<file path="config.mk">
export PLATFORM = ihp-sg13g2
export DESIGN_NAME = snake_sequencer_flat
export DESIGN_NICKNAME = d
export VERILOG_FILES = /design/src/rtl/snake_sequencer_if.sv /design/src/rtl/snake_sequencer.sv /design/src/flat_wrapper.sv
export SDC_FILE = /design/constraint.sdc
export NUM_CORES = 1
export LEC_CHECK = 0
export BUFFER_PORTS_ARGS = -buffer_cell sg13g2_buf_2
export CAP_MARGIN = 20
export CORE_ASPECT_RATIO = 2
export CORE_MARGIN = 20
export CORE_UTILIZATION = 40
export CTS_CLUSTER_SIZE = 7
export DETAILED_ROUTE_END_ITERATION = 10
export PLACE_DENSITY = 0.61
export REMOVE_ABC_BUFFERS = 1
export SLEW_MARGIN = 20
export SYNTH_ARGS = -nofsm -noshare
export SYNTH_HDL_FRONTEND = slang
export SYNTH_SLANG_ARGS = --single-unit
export TNS_END_PERCENT = 100
</file>
<file path="constraint.sdc">
create_clock -name clk -period 2.3 [get_ports clk]
set_clock_uncertainty 0.1 [all_clocks]
set_input_delay 0.575 -clock clk [delete_from_list [all_inputs] [get_ports clk]]
set_output_delay 0.575 -clock clk [all_outputs]
set_load 0.02 [all_outputs]
</file>
<file path="src/rtl/snake_sequencer_if.sv">
// rtl/snake_sequencer_if.sv - game-flow control and snake_field link bundle
// Purpose: groups the snake_sequencer request inputs, snake_field reports and
//   control/status outputs into one bundle.
// Ports (signals):
//   start_req, pause_req, dir_req_valid, dir_req[1:0]  game requests
//   ate_apple, collision                                reports from snake_field
//   field_start, step, snake_dir[1:0]                   commands to snake_field
//   state[1:0], score[SCORE_W-1:0], level[2:0]          game status
// Modports: master drives requests/reports, slave is the sequencer.
interface snake_sequencer_if #(
  parameter int unsigned SCORE_W = 8
) ();
  logic               start_req;
  logic               pause_req;
  logic               dir_req_valid;
  logic [1:0]         dir_req;
  logic               ate_apple;
  logic               collision;
  logic               field_start;
  logic               step;
  logic [1:0]         snake_dir;
  logic [1:0]         state;
  logic [SCORE_W-1:0] score;
  logic [2:0]         level;

  modport master (
    output start_req, pause_req, dir_req_valid, dir_req, ate_apple, collision,
    input  field_start, step, snake_dir, state, score, level
  );

  modport slave (
    input  start_req, pause_req, dir_req_valid, dir_req, ate_apple, collision,
    output field_start, step, snake_dir, state, score, level
  );
endinterface

</file>
<file path="src/rtl/snake_sequencer.sv">
// rtl/snake_sequencer.sv - snake game-flow controller (FSM, step timer, dir queue, score)
// Purpose: owns the IDLE/RUN/PAUSE/OVER flow, the level-dependent step timer,
//   a 2-entry queue of pending direction changes and the score/level counters.
// Ports:
//   clk    in  system clock
//   rst_n  in  asynchronous reset, active low
//   sq_io  slave modport of snake_sequencer_if (requests, field reports,
//          field_start/step/snake_dir commands, state/score/level status)
module snake_sequencer #(
  parameter int unsigned BASE_PERIOD      = 12000000,
  parameter int unsigned PERIOD_STEP      = 1500000,
  parameter int unsigned MIN_PERIOD       = 3000000,
  parameter int unsigned APPLES_PER_LEVEL = 4,
  parameter int unsigned MAX_LEVEL        = 6,
  parameter int unsigned SCORE_W          = 8
) (
  input logic            clk,
  input logic            rst_n,
  snake_sequencer_if.slave sq_io
);

  typedef enum logic [1:0] {
    S_IDLE  = 2'd0,
    S_RUN   = 2'd1,
    S_PAUSE = 2'd2,
    S_OVER  = 2'd3
  } state_e;

  // The timer never exceeds BASE_PERIOD-1 (the longest period).
  localparam int unsigned TW = (BASE_PERIOD > 2) ? $clog2(BASE_PERIOD) : 1;
  localparam int unsigned AW = (APPLES_PER_LEVEL > 2) ? $clog2(APPLES_PER_LEVEL) : 1;

  localparam logic [SCORE_W-1:0] SCORE_MAX  = '1;
  localparam logic [2:0]         LEVEL_MAX  = 3'(MAX_LEVEL);
  localparam logic [AW-1:0]      APPLE_LAST = AW'(APPLES_PER_LEVEL - 1);
  localparam logic [31:0]        BASE32     = 32'(BASE_PERIOD);
  localparam logic [31:0]        STEP32     = 32'(PERIOD_STEP);
  localparam logic [31:0]        MIN32      = 32'(MIN_PERIOD);
  localparam logic [31:0]        SPAN32     = BASE32 - MIN32;

  state_e             state_q, state_d;
  logic [TW-1:0]      timer_q, timer_d;
  logic               step_q, step_d;
  logic               fstart_q, fstart_d;
  logic [1:0]         dir_q, dir_d;
  logic [1:0]         q0_q, q0_d;
  logic [1:0]         q1_q, q1_d;
  logic [1:0]         qcnt_q, qcnt_d;
  logic [SCORE_W-1:0] score_q, score_d;
  logic [2:0]         level_q, level_d;
  logic [AW-1:0]      apples_q, apples_d;

  logic [31:0] reduction;
  logic [31:0] period;
  logic [31:0] timer_ext;
  logic        timer_hit;

  // Period is clamped by comparing the reduction against the usable span,
  // so the subtraction can never wrap below MIN_PERIOD.
  always_comb begin
    reduction = 32'(level_q) * STEP32;
    period    = (reduction >= SPAN32) ? MIN32 : (BASE32 - reduction);
    timer_ext = 32'(timer_q);
    timer_hit = (timer_ext >= (period - 32'd1));
  end

  // Queue view after a possible pop; pushes are judged against this view.
  logic [1:0] dir_mid, q0_mid, q1_mid, cnt_mid, ref_dir;

  always_comb begin
    state_d  = state_q;
    timer_d  = timer_q;
    step_d   = 1'b0;
    fstart_d = 1'b0;
    dir_d    = dir_q;
    q0_d     = q0_q;
    q1_d     = q1_q;
    qcnt_d   = qcnt_q;
    score_d  = score_q;
    level_d  = level_q;
    apples_d = apples_q;
    dir_mid  = dir_q;
    q0_mid   = q0_q;
    q1_mid   = q1_q;
    cnt_mid  = qcnt_q;
    ref_dir  = dir_q;

    if (sq_io.start_req) begin
      state_d  = S_RUN;
      fstart_d = 1'b1;
      timer_d  = '0;
      dir_d    = 2'd1;
      qcnt_d   = 2'd0;
      score_d  = '0;
      level_d  = 3'd0;
      apples_d = '0;
    end else begin
      case (state_q)
        S_RUN: begin
          if (sq_io.collision) begin
            state_d = S_OVER;
            timer_d = '0;
          end else begin
            if (sq_io.ate_apple) begin
              if (score_q != SCORE_MAX) score_d = score_q + 1'b1;
              // Sub-counter wraps even once the level has saturated.
              if (apples_q == APPLE_LAST) begin
                apples_d = '0;
                if (level_q < LEVEL_MAX) level_d = level_q + 3'd1;
              end else begin
                apples_d = apples_q + AW'(1);
              end
            end

            // The pause edge itself freezes the timer.
            if (sq_io.pause_req) begin
              state_d = S_PAUSE;
            end else if (timer_hit) begin
              timer_d = '0;
              step_d  = 1'b1;
              if (qcnt_q != 2'd0) begin
                dir_mid = q0_q;
                q0_mid  = q1_q;
                cnt_mid = qcnt_q - 2'd1;
              end
            end else begin
              timer_d = timer_q + TW'(1);
            end

            ref_dir = (cnt_mid == 2'd0) ? dir_mid :
                      (cnt_mid == 2'd1) ? q0_mid : q1_mid;
            if (sq_io.dir_req_valid && (cnt_mid != 2'd2) &&
                (sq_io.dir_req != ref_dir) && (sq_io.dir_req != (ref_dir ^ 2'b10))) begin
              if (cnt_mid == 2'd0) q0_mid = sq_io.dir_req;
              else                 q1_mid = sq_io.dir_req;
              cnt_mid = cnt_mid + 2'd1;
            end

            dir_d  = dir_mid;
            q0_d   = q0_mid;
            q1_d   = q1_mid;
            qcnt_d = cnt_mid;
          end
        end
        S_PAUSE: begin
          if (sq_io.pause_req) state_d = S_RUN;
        end
        default: ;
      endcase
    end
  end

  always_ff @(posedge clk or negedge rst_n) begin
    if (!rst_n) begin
      state_q  <= S_IDLE;
      timer_q  <= '0;
      step_q   <= 1'b0;
      fstart_q <= 1'b0;
      dir_q    <= 2'd1;
      q0_q     <= 2'd0;
      q1_q     <= 2'd0;
      qcnt_q   <= 2'd0;
      score_q  <= '0;
      level_q  <= 3'd0;
      apples_q <= '0;
    end else begin
      state_q  <= state_d;
      timer_q  <= timer_d;
      step_q   <= step_d;
      fstart_q <= fstart_d;
      dir_q    <= dir_d;
      q0_q     <= q0_d;
      q1_q     <= q1_d;
      qcnt_q   <= qcnt_d;
      score_q  <= score_d;
      level_q  <= level_d;
      apples_q <= apples_d;
    end
  end

  assign sq_io.field_start = fstart_q;
  assign sq_io.step        = step_q;
  assign sq_io.snake_dir   = dir_q;
  assign sq_io.state       = state_q;
  assign sq_io.score       = score_q;
  assign sq_io.level       = level_q;

endmodule

</file>
<file path="src/flat_wrapper.sv">
// flat-port wrapper written by rule: the top's interface ports become plain ports
module snake_sequencer_flat 
#(
  parameter int unsigned BASE_PERIOD      = 12000000,
  parameter int unsigned PERIOD_STEP      = 1500000,
  parameter int unsigned MIN_PERIOD       = 3000000,
  parameter int unsigned APPLES_PER_LEVEL = 4,
  parameter int unsigned MAX_LEVEL        = 6,
  parameter int unsigned SCORE_W          = 8
)
  (clk, rst_n, sq_io_start_req, sq_io_pause_req, sq_io_dir_req_valid, sq_io_dir_req, sq_io_ate_apple, sq_io_collision, sq_io_field_start, sq_io_step, sq_io_snake_dir, sq_io_state, sq_io_score, sq_io_level);
  snake_sequencer_if #(.SCORE_W(SCORE_W)) sq_io_i ();
  input logic clk;
  input logic rst_n;
  input wire logic [$bits(sq_io_i.start_req)-1:0] sq_io_start_req;
  input wire logic [$bits(sq_io_i.pause_req)-1:0] sq_io_pause_req;
  input wire logic [$bits(sq_io_i.dir_req_valid)-1:0] sq_io_dir_req_valid;
  input wire logic [$bits(sq_io_i.dir_req)-1:0] sq_io_dir_req;
  input wire logic [$bits(sq_io_i.ate_apple)-1:0] sq_io_ate_apple;
  input wire logic [$bits(sq_io_i.collision)-1:0] sq_io_collision;
  output wire logic [$bits(sq_io_i.field_start)-1:0] sq_io_field_start;
  output wire logic [$bits(sq_io_i.step)-1:0] sq_io_step;
  output wire logic [$bits(sq_io_i.snake_dir)-1:0] sq_io_snake_dir;
  output wire logic [$bits(sq_io_i.state)-1:0] sq_io_state;
  output wire logic [$bits(sq_io_i.score)-1:0] sq_io_score;
  output wire logic [$bits(sq_io_i.level)-1:0] sq_io_level;
  assign sq_io_i.start_req = sq_io_start_req;
  assign sq_io_i.pause_req = sq_io_pause_req;
  assign sq_io_i.dir_req_valid = sq_io_dir_req_valid;
  assign sq_io_i.dir_req = sq_io_dir_req;
  assign sq_io_i.ate_apple = sq_io_ate_apple;
  assign sq_io_i.collision = sq_io_collision;
  assign sq_io_field_start = sq_io_i.field_start;
  assign sq_io_step = sq_io_i.step;
  assign sq_io_snake_dir = sq_io_i.snake_dir;
  assign sq_io_state = sq_io_i.state;
  assign sq_io_score = sq_io_i.score;
  assign sq_io_level = sq_io_i.level;
  snake_sequencer #(.BASE_PERIOD(BASE_PERIOD), .PERIOD_STEP(PERIOD_STEP), .MIN_PERIOD(MIN_PERIOD), .APPLES_PER_LEVEL(APPLES_PER_LEVEL), .MAX_LEVEL(MAX_LEVEL), .SCORE_W(SCORE_W)) u_core (.clk(clk), .rst_n(rst_n), .sq_io(sq_io_i));
endmodule
</file>
# Yosys cells after proc, flatten, opt, wreduce, memory -nomap -nowiden
# Cells that the tools add are included.
# totals
romBits,0
latch_bits,0
mem_bits_rw,0
reg_bits,49
input_bits,9
mem_count,0
out_inout_bits,17
# classes
bitwise_logic,4
n_addsub,8
n_div,0
reduce_logical,19
n_mul,1
eq_ne,12
n_lt_le_gt_ge,3
n_shift,0
n_mux,62
# op_table
operator,count
$mux 24,5
$mux 2,38
$mux 8,5
$ge 24x32->1,1
$mux 32,1
$sub 32x1->32 const B,1
$sub 24x24->25 const A,1
$add 24x1->24 const B,1
$ge 24x24->1 const B,1
$mul 3x16->19 const B,1
$mux 3,6
$reduce_bool 2->1,6
$reduce_and 5->1,2
$reduce_and 3->1,3
$add 8x1->8 const B,1
$ne 8x8->1 const B,1
$mux 1,6
$add 2x1->2 const B,2
$eq 2x1->1 const B,2
$eq 2x2->1 const B,2
$ne 2x2->1,2
$ne 2x2->1 const B,2
$ne 4x4->1 const B,1
$not 1->1,4
11 further kinds,14

# Longest topological paths before layout
# Gate-level depths: netlist (run 1).
# depth
word_depth,20
ltp_mapped,13
mapped_depth_nobuf,9

# Worst setup path after synthesis (run 1)
# OpenSTA, ideal clock, no wires.
# synth_timing
path_type,input port to flip-flop
from,input port sq_io_collision
to,register u_core.timer_q[22]
arrival_ns,1.754
path_stages,11
path_slack_ns,0.326
setup_time_ns,0.120
required_ns,2.080
n_path_buf,2
path_cell_list,nand2b_1 -> a21o_1 -> buf_2 -> and4_2 -> and4_1 -> and2_2 -> and2_2 -> buf_8 -> nand3_1 -> xor2_1 -> nor2_2
# synth_between
elab_chain_cells,3
elab_cells_between_ends,5
cone_classes,eq/ne (1); mux (3); reduce/logical (1)
# synth_rtl
element,line_no,rtl
start: declaration,flat_wrapper.sv:20,input wire logic [$bits(sq_io_i.collision)-1:0] sq_io_collision;
$mux 24,snake_sequencer.sv:100,if (sq_io.collision) begin
$mux 24,snake_sequencer.sv:98,case (state_q)
$mux 24,snake_sequencer.sv:88,if (sq_io.start_req) begin
end signal: assignment,snake_sequencer.sv:168,timer_q <= timer_d;
end: declaration,snake_sequencer.sv:42,"logic [TW-1:0] timer_q, timer_d;"
# Several ways; a longest one is shown, not always the timed one. The select of a mux whose other input is x is not followed.
# A chain may end at the register's enable or synchronous reset.

# Worst setup path after layout (run 1)
# layout_timing
from,register u_core.level_q[0] (netlist: u_core.sq_io.level[0])
to,register u_core.qcnt_q[1]
# layout_between
elab_chain_cells,20
elab_cells_between_ends,37
cone_classes,add/sub (3); mul (1); order compare (2); eq/ne (4); mux (22); bitwise (1); reduce/logical (4)
# layout_rtl
element,line_no,rtl
start: declaration,snake_sequencer.sv:50,"logic [2:0] level_q, level_d;"
start signal: assignment,snake_sequencer.sv:176,level_q <= level_d;
$mul 3x16->19 *,snake_sequencer.sv:61,reduction = 32'(level_q) * STEP32;
$sub 24x24->25 or $ge 24x24->1 (tied branches),snake_sequencer.sv:62,period = (reduction >= SPAN32) ? MIN32 : (BASE32 - reduction);
$mux 32 *,snake_sequencer.sv:62,
$sub 32x1->32 *,snake_sequencer.sv:64,timer_hit = (timer_ext >= (period - 32'd1));
$ge 24x32->1 *,snake_sequencer.sv:64,
$mux 2,snake_sequencer.sv:118,end else if (timer_hit) begin
$mux 2,snake_sequencer.sv:116,if (sq_io.pause_req) begin
$mux 2,snake_sequencer.sv:100,
[... 3 more ...],--,
$mux 2,snake_sequencer.sv:131,(cnt_mid == 2'd1) ? q0_mid : q1_mid;
$mux 2,snake_sequencer.sv:130,ref_dir = (cnt_mid == 2'd0) ? dir_mid :
$ne 2x2->1 or $not 1->1 (tied branches),--,
$logic_and 1x1->1 or $ne 2x2->1 (tied branches),"snake_sequencer.sv:132, snake_sequencer.sv:133",
$logic_and 1x1->1,snake_sequencer.sv:133,(sq_io.dir_req != ref_dir) && (sq_io.dir_req != (ref_dir ^ 2'b10))) begin
$mux 2 *,snake_sequencer.sv:132,if (sq_io.dir_req_valid && (cnt_mid != 2'd2) &&
$mux 2 * (2 in series),--,
$mux 2 *,snake_sequencer.sv:88,
end signal: assignment,snake_sequencer.sv:174,qcnt_q <= qcnt_d;
end: declaration,snake_sequencer.sv:48,"logic [1:0] qcnt_q, qcnt_d;"
# Mark *: on every way between the ends. The rest lies on a longest branch, timed or not. The select of a mux whose other input is x is not followed.

==> results_dict.tcl, run 1 <==
set metrics [dict create \
    worstSetupStartpointType "register" \
    crit_type "reg -> reg" \
    post_drt_wl_per_cell_um 25.6 \
    cp_slowest_cell "dfrbpq_1" \
    antenna_left 0 \
    switching_share 0.175 \
    port_buffers 25 \
    max-slew-margin-rel 0.884 \
    slew_viol_final 0 \
    cts_tree "built" \
    hold_viol 0 \
    rows 47 \
    gp_congestion 0.515 \
    drt_iter0_drc 324 \
    setup_viol 0 \
    wl_metal2_um 7570 \
    grt_pass1_wl_um 21400 \
    grt_usage 0.0641 \
    cp.required_ps 2230 \
    ios 26 \
    final_area_um2 6950 \
    crit_path_end "u_core.qcnt_q[1]" \
    hp-class "reg -> reg" \
    timing.fmax_mhz 473 \
    yosys_warnings 1 \
    h-tree-depth 3 \
    clk_latency_ps 180 \
    synth_area_um2 6770 \
    diodes 0 \
    crit_path_end_kind "register" \
    wl_metal3_um 4590 \
    initial_core_util 0.415 \
    rrSetupSlack_ps 190 \
    grt_pass1_vias 3284 \
    crit_arrival_ps 2040 \
    crit_path_max_incr_delay_ps 250 \
    path_clk_slew_ps 30 \
    power_density_nw_per_um2 263 \
    core_area_um2 16300 \
    clockRootBuffer "buf_8" \
    r2r_start "u_core.sq_io.level[0]" \
    p_int_mw 1.51 \
    clockPowerShare 0.288 \
    p_total_mw 1.83 \
    area_growth_pct 2.79 \
    crit_chain "buf_1 > buf_1 > nand2b_1 > o21ai_1 > a22oi_1 > a21oi_2 > and3_1 > a22oi_1 > and2_1 > buf_4 > o21ai_1 > a221oi_1" \
    power.leakage_nw 606 \
    crit_fanout 8 \
    drc 0 \
    die_h_um 224 \
    place_area_um2 6700 \
    clk_path_buf_depth 2 \
    ctsResizeCount 0 \
    finalCriticalPeriod_ps 2110 \
    drv_fanout 0 \
    dr_wl_metal4_um 1210 \
    die_width_um 132 \
    n_tap_cell 0 \
    routed_wl_um 13400 \
    combPwrFrac 0.068 \
    p_switching_uw 320 \
    p_seq_frac 0.644 \
    timing.hold.ws_ps 210 \
    drive_above_1_share 0.107 \
    first_pass_iters 5 \
    synth.avg_cell_area_um2 14.3 \
    grt_max_degree 9 \
    hpwl_um 10600 \
    synth_cells 474 \
    irDropWorstVdd_mv 2.44 \
    rsz0062_at_grt "false" \
    cts_hold_repair.buffers 0 \
    grt_antenna_before_repair 0 \
    num_vias 3516 \
    max_slew.worst_pin.slew_ps 291 \
    cts_setup_buffers 0 \
    maxCapViolations 0 \
    r2r_cells 12 \
    yosys.cell_types.count 39 \
    synth-seq-cells 49 \
    cts.sinks 49 \
    utilization 0.427 \
    r2r_end "u_core.qcnt_q[1]" \
    cts_buffers 9 \
    die-area_um2 29600 \
    status "finished clean" \
    layout.nets 526 \
    setup_tns_ps 0 \
    yosysSeqAreaShare 0.355 \
    vias_per_cell 6.74 \
    grt_remaining_overflow 0 \
    fillers 1032 \
    crit_start "u_core.sq_io.level[0]" \
    fin_crit_sh 0.919 \
    ys.flop_type "dfrbpq_1" \
]
cells in the mapped netlist, drive strengths merged, types with 13 or more instances:
cell type   n  area (um^2)
nand3      31          281
dfrbpq     49         2400
nand2      38          276
o21ai      35          318
nor2b      16          152
a21oi      30          283
inv        31          172
a22oi      17          184
nor2       52          392
nand4      13          142
buf        42          670
xnor2      16          232
nor3       17          154
and2       15          140
worst min-delay path by stage:
stage / startpoint / endpoint / slack [ps] / cells past startpoint
after floorplan: u_core.q1_q[1] / u_core.q1_q[1] / 180 / 2
after global placement: u_core.sq_io.snake_dir[1] / u_core.sq_io.snake_dir[1] / 190 / 2
after detailed placement: u_core.sq_io.snake_dir[1] / u_core.sq_io.snake_dir[1] / 200 / 2
after CTS: u_core.sq_io.snake_dir[1] / u_core.sq_io.snake_dir[1] / 210 / 2
after global routing: u_core.sq_io.snake_dir[1] / u_core.sq_io.snake_dir[1] / 230 / 2
final: u_core.sq_io.snake_dir[1] / u_core.sq_io.snake_dir[1] / 210 / 2
state kept, by name (all words and copies together) (netlist names):
signal and cells:
u_core.sq_io.score 8, u_core.q1_q 2, u_core.sq_io.step 1, u_core.qcnt_q 2, u_core.sq_io.state 2, u_core.q0_q 2, u_core.sq_io.snake_dir 2, u_core.timer_q 24
u_core.sq_io.field_start 1, u_core.sq_io.level 3, u_core.apples_q 2
layout by cell type (no fill, tap or decap), drive strengths merged, types with 16 or more instances in the layout:
cell    synthesis  layout
a21oi          30      30
a22oi          17      17
buf            42      83
dfrbpq         49      49
inv            31      38
nand2          38      38
nand3          31      31
nor2           52      52
nor2b          16      16
nor3           17      17
o21ai          35      35
xnor2          16      16
metrics by stage:
| stage | setup slack, ps | std cells |
|---|---|---|
| after floorplan | 243 | 432 |
| after global placement | 257 | 506 |
| after detailed placement | 215 | 506 |
| after CTS | 202 | 522 |
| after global routing | 24.4 | 522 |
| final | 187 | 522 |
per-layer routing:
metal,GRT usage,share of wire
Metal2,0.193,0.57
Metal4,0.00862,0.090
Metal5,0,0.0010
Metal3,0.0715,0.34
final cells by class:
cell class                      instances  area [um^2]  share of cell area
Inverter                               31          172              0.0248
Clock inverter                          7         38.1             0.00548
Sequential cell                        49         2400               0.345
Clock buffer                            9          212              0.0305
Timing Repair Buffer                   74          608              0.0874
Multi-Input combinational cell        352         3520               0.507
power groups by stage:
stage	registers [mW]	clock network [mW]	logic (mW)
floorplan	1.19	0	0.0643
global placement	1.19	0	0.122
detailed placement	1.19	0	0.125
CTS	1.18	0.539	0.125
global route	1.18	0.574	0.141
finish	1.18	0.525	0.125
cell families after synthesis:
family	Yosys count	synth area share
simple gates	219	0.294
compound gates	100	0.152
buf+inv	73	0.124
flops	49	0.355
xor+xnor	25	0.0536
mux	8	0.0215
critical path, delay by kind of cell (launching register included):
| kind | cells | cell delay (ps) |
|---|---|---|
| AO/OA/AOI/OAI | 6 | 660 |
| buffers and inverters | 3 | 520 |
| AND/OR/NAND/NOR | 3 | 450 |
| flip-flops | 1 | 250 |
No activity file was read; power rests on OpenSTA's default activity.
==> run 2, diff against run 1 <==
Settings changed: CTS_BUF_LIST set to sg13g2_buf_4, RECOVER_POWER set to 50.
==> run 2 against run 1 <==
Effect of this change:
- die area stayed put
- maximum frequency fell by 0.96%
- critical endpoint unchanged
- first-iteration DRC count is 9.3% higher
- combinational power is essentially flat
- design area decreased by 1.4%
- largest cell class unchanged
==> results_dict.tcl, run 2 (same netlist as run 1, synthesis figures left out) <==
set metrics [dict create \
    hpwl_um 10600 \
    pre_cts_ws_ps 215 \
    max-slew-margin-rel 0.890 \
    regMostFlops "u_core.timer_q" \
    power_density_nw_per_um2 241 \
    grt_pass1_wl_um 21400 \
    status "finished clean" \
    crit_fanout 8 \
    drc 0 \
    clockRootBuffer "buf_4" \
    multi_input_area_um2 3520 \
    grt_util_metal4 0.00752 \
    die-area_um2 29600 \
    grt_max_degree 9 \
    port_buffers 25 \
    layout.nets 526 \
    drv_fanout 0 \
    first_pass_iters 4 \
    diodes 0 \
    cts_tree "built" \
    clk_latency_ps 230 \
    worstSetupStartpointType "register" \
    routed_wl_um 13300 \
    fillers 1045 \
    power.leakage_nw 607 \
    slew_viol_final 0 \
    cts.sinks 49 \
    use_metal2 0.194 \
    maxCapViolations 0 \
    grt_antenna_before_repair 0 \
    grt_util_metal3 0.0706 \
    hold_depth 2 \
    cp.required_ps 2290 \
    crit_arrival_ps 2120 \
    num_vias 3504 \
    layout_setup_ws_ps 166 \
    ctsResizeCount 0 \
    post_drt_wl_per_cell_um 25.6 \
    initial_core_util 0.415 \
    antenna_left 0 \
    drt_iter0_drc 354 \
    die_h_um 224 \
    crit_path_end_kind "register" \
    path_clk_slew_ps 50 \
    finalCriticalPeriod_ps 2130 \
    area_growth_pct 1.39 \
    hold_viol 0 \
    die_width_um 132 \
    busiest_layer "Metal2" \
    r2r_cells 12 \
    timing.fmax_mhz 469 \
    rsz0062_at_grt "false" \
    drive_above_1_share 0.0958 \
    grt_remaining_overflow 0 \
    gp_congestion 0.515 \
    cts_buffers 9 \
    fin_crit_sh 0.928 \
    cts_setup_buffers 0 \
    cts_hold_repair.buffers 0 \
    hold_start "u_core.sq_io.snake_dir[1]" \
    hp-class "reg -> reg" \
    setup_viol 0 \
    layout_common_cells "buf_1 (49), dfrbpq_1 (49), nor2_1 (48), nand2_1 (38), inv_1 (36)" \
    max_slew.worst_pin.slew_ps 275 \
    vias_per_cell 6.71 \
    clk_path_buf_depth 2 \
    crit_type "reg -> reg" \
    rows 47 \
    largest_reg_flops 24 \
    r2r_start "u_core.sq_io.level[0]" \
    h-tree-depth 3 \
    rrSetupSlack_ps 170 \
    r2r_end "u_core.qcnt_q[1]" \
    grt_pass1_vias 3268 \
    grt_usage 0.0639 \
    irDropWorstVdd_mv 2.67 \
    hold_end "u_core.sq_io.snake_dir[1]" \
    n_tap_cell 0 \
    setup_tns_ps 0 \
    ios 26 \
    seqCellArea_um2 2400 \
    core_area_um2 16300 \
]
[run 2: cell types whose count changed in the layout (fill, tap and decap cells not counted)]
| cell | delta |
|---|---|
| buf_1 | +5 |
| buf_2 | -5 |
| buf_4 | +9 |
| buf_8 | -9 |
| nor2b_1 | +1 |
| nor2b_2 | -1 |
[run 2: worst max-delay path, stage by stage (launching register included)]
cell	delay [ps]
dfrbpq_1	270
buf_1	180
buf_1	160
nand2b_1	100
o21ai_1	70
a22oi_1	120
a21oi_2	110
and3_1	100
a22oi_1	150
and2_1	250
buf_4	180
o21ai_1	70
a221oi_1	140
[run 2: worst max-delay path by stage]
stage | slack, ps | from | cells past startpoint | end
2_1_floorplan | 240 | u_core.sq_io.level[0] | 9 | u_core.q1_q[1]
3_3_place_gp | 260 | u_core.sq_io.level[2] | 11 | u_core.timer_q[23]
3_5_place_dp | 210 | u_core.sq_io.level[2] | 11 | u_core.timer_q[17]
4_1_cts | 200 | u_core.sq_io.level[0] | 12 | u_core.q0_q[0]
5_1_grt | 9 | u_core.sq_io.level[0] | 12 | u_core.qcnt_q[1]
6_report | 170 | u_core.sq_io.level[0] | 12 | u_core.qcnt_q[1]
[run 2: area by class of cell]
cell class	instances	share of cell area
clock buffer	9	0.0190
clock inverter	7	0.00555
inverter	31	0.0251
multi-input combinational	352	0.513
sequential	49	0.350
timing repair buffer	74	0.0873
[run 2: per-layer routing]
metal / wire, um / part of all wire
Metal3: 4640 / 0.35
Metal4: 1150 / 0.086
Metal5: 37 / 0.0028
Metal2: 7520 / 0.56
[run 2: through the flow]
| step | util | hold slack [ps] | area, um^2 | power (mW) | instances |
|---|---|---|---|---|---|
| 6_report | 0.421 | 217 | 6860 | 1.65 | 522 |
| 5_1_grt | 0.421 | 244 | 6860 | 1.71 | 522 |
| 4_1_cts | 0.422 | 216 | 6870 | 1.67 | 522 |
| 3_5_place_dp | 0.412 | 201 | 6700 | 1.31 | 506 |
| 3_3_place_gp | 0.412 | 192 | 6700 | 1.31 | 506 |
| 2_1_floorplan | - | 185 | 6100 | 1.25 | 432 |
[run 2: where the power goes]
part	internal [mW]	switching (mW)
clock	0.154	0.203
sequential	1.16	0.0121
combinational	0.0431	0.0811
total	1.36	0.296
==> run 3, diff against run 2 <==
Settings changed: CORE_ASPECT_RATIO 2 to unset, CORE_UTILIZATION 40 to 30, PLACE_DENSITY 0.61 to 0.49.
==> run 3 against run 2 <==
Effect of this change:
- sequential share of layout area increased by 0.056 points
- critical path depth unchanged
- first-iteration DRC count down 47%
- die area up 22%
- clock power increased by 3%
- wire length is 6.5% lower
- register-to-register slack better by 60 ps
- largest cell class unchanged
- highest routed layer is now Metal4
==> results_dict.tcl, run 3 (same netlist as run 1, synthesis figures left out) <==
set metrics [dict create \
    die_h_um 190 \
    die_width_um 190 \
    setup_viol 0 \
    grt_max_degree 9 \
    r2r_cells 12 \
    gp_congestion 0.457 \
    hold_end "u_core.sq_io.snake_dir[1]" \
    cts_setup_buffers 0 \
    r2r_end "u_core.timer_q[3]" \
    hold_depth 2 \
    area_growth_pct 1.23 \
    fillers 1502 \
    power_density_nw_per_um2 242 \
    crit_path_end_kind "register" \
    finalCriticalPeriod_ps 2080 \
    initial_core_util 0.306 \
    regMostFlops "u_core.timer_q" \
    setup_tns_ps 0 \
    drv_fanout 0 \
    cts_tree "built" \
    max-slew-margin-rel 0.900 \
    first_pass_iters 4 \
    post_drt_wl_per_cell_um 23.9 \
    clockRootBuffer "buf_4" \
    die-area_um2 36200 \
    wl_metal2_um 6830 \
    rows 39 \
    layout_commonest_cell "buf_1" \
    power.leakage_nw 968 \
    crit_type "reg -> reg" \
    cts_buffers 9 \
    layout_common_cells "buf_1 (53), dfrbpq_1 (49), nor2_1 (48), nand2_1 (38), inv_1 (36)" \
    crit_start "u_core.sq_io.level[0]" \
    irDropWorstVdd_mv 1.88 \
    clk_latency_ps 240 \
    cts.sinks 49 \
    crit_arrival_ps 2080 \
    grt_pass1_wl_um 20200 \
    hold_start "u_core.sq_io.snake_dir[1]" \
    hold_viol 0 \
    wl_metal3_um 5290 \
    timing.fmax_mhz 482 \
    worstSetupStartpointType "register" \
    routed_wl_um 12500 \
    path_clk_slew_ps 60 \
    drive_above_1_share 0.0918 \
    largest_reg_flops 24 \
    core_area_um2 22100 \
    cp.required_ps 2310 \
    n_tap_cell 0 \
    status "finished clean" \
    ios 26 \
    diodes 0 \
    hpwl_um 9530 \
    drt_iter0_drc 186 \
    hp-class "reg -> reg" \
    rrSetupSlack_ps 220 \
    max_slew.worst_pin.slew_ps 251 \
    crit_fanout 8 \
    antenna_left 0 \
    vias_per_cell 6.42 \
    rsz0062_at_grt "false" \
    ctsResizeCount 0 \
    r2r_start "u_core.sq_io.level[0]" \
    timing.hold.ws_ps 214 \
    port_buffers 25 \
    drc 0 \
    layout.nets 527 \
    grt_usage 0.0467 \
    grt_remaining_overflow 0 \
    clk_path_buf_depth 2 \
    cts_hold_repair.buffers 0 \
    maxCapViolations 0 \
    dr_wl_metal4_um 361 \
    h-tree-depth 3 \
    slew_viol_final 0 \
    fin_crit_sh 0.902 \
    grt_antenna_before_repair 0 \
    grt_pass1_vias 3284 \
    num_vias 3360 \
]
run 3: layout make-up:
class / count / area, um^2 / share of cell area
repair buffers: 75 / 584 / 0.0853
clock buffers: 9 / 131 / 0.0191
flip-flops and latches: 49 / 2400 / 0.350
multi-input cells: 352 / 3520 / 0.514
clock inverters: 7 / 38.1 / 0.00556
inverters: 31 / 172 / 0.0252
run 3: power by group:
group | switching [mW] | total, mW | internal (mW)
logic | 0.0768 | 0.119 | 0.0421
registers | 0.0128 | 1.17 | 1.16
clock network | 0.215 | 0.370 | 0.154
total | 0.304 | 1.66 | 1.35
run 3: per-layer routing:
layer / GRT usage / share of wire / up-vias
Metal1: - / - / 1756
Metal2: 0.120 / 0.55 / 1541
Metal3: 0.0725 / 0.42 / 63
Metal4: 0 / 0.029 / 0
Metal5: 0 / 0 / -
run 3: worst max-delay path by stage:
stage / to
final: u_core.timer_q[3]
after global routing: u_core.timer_q[3]
after CTS: u_core.timer_q[3]
after detailed placement: u_core.timer_q[22]
after global placement: u_core.timer_q[22]
after floorplan: u_core.q1_q[1]
run 3: through the flow:
step | setup WS (ps) | area [um^2] | util | cells | power (mW)
floorplan | 243 | 6100 | - | 432 | 1.25
global placement | 224 | 6690 | 0.303 | 507 | 1.31
detailed placement | 212 | 6690 | 0.303 | 507 | 1.31
CTS | 213 | 6860 | 0.311 | 523 | 1.68
global route | 16.9 | 6850 | 0.310 | 523 | 1.72
finish | 224 | 6850 | 0.310 | 523 | 1.66
run 3: critical path, cell delays in order, from the launching register on:
cell and delay [ps]:
dfrbpq_1 250, buf_1 180, nor2b_1 180, a22oi_1 140
a22oi_1 120, nand2_1 90, and4_1 100, or4_1 200
nor2_2 80, buf_1 160, buf_2 160, nand4_1 120
o21ai_1 60
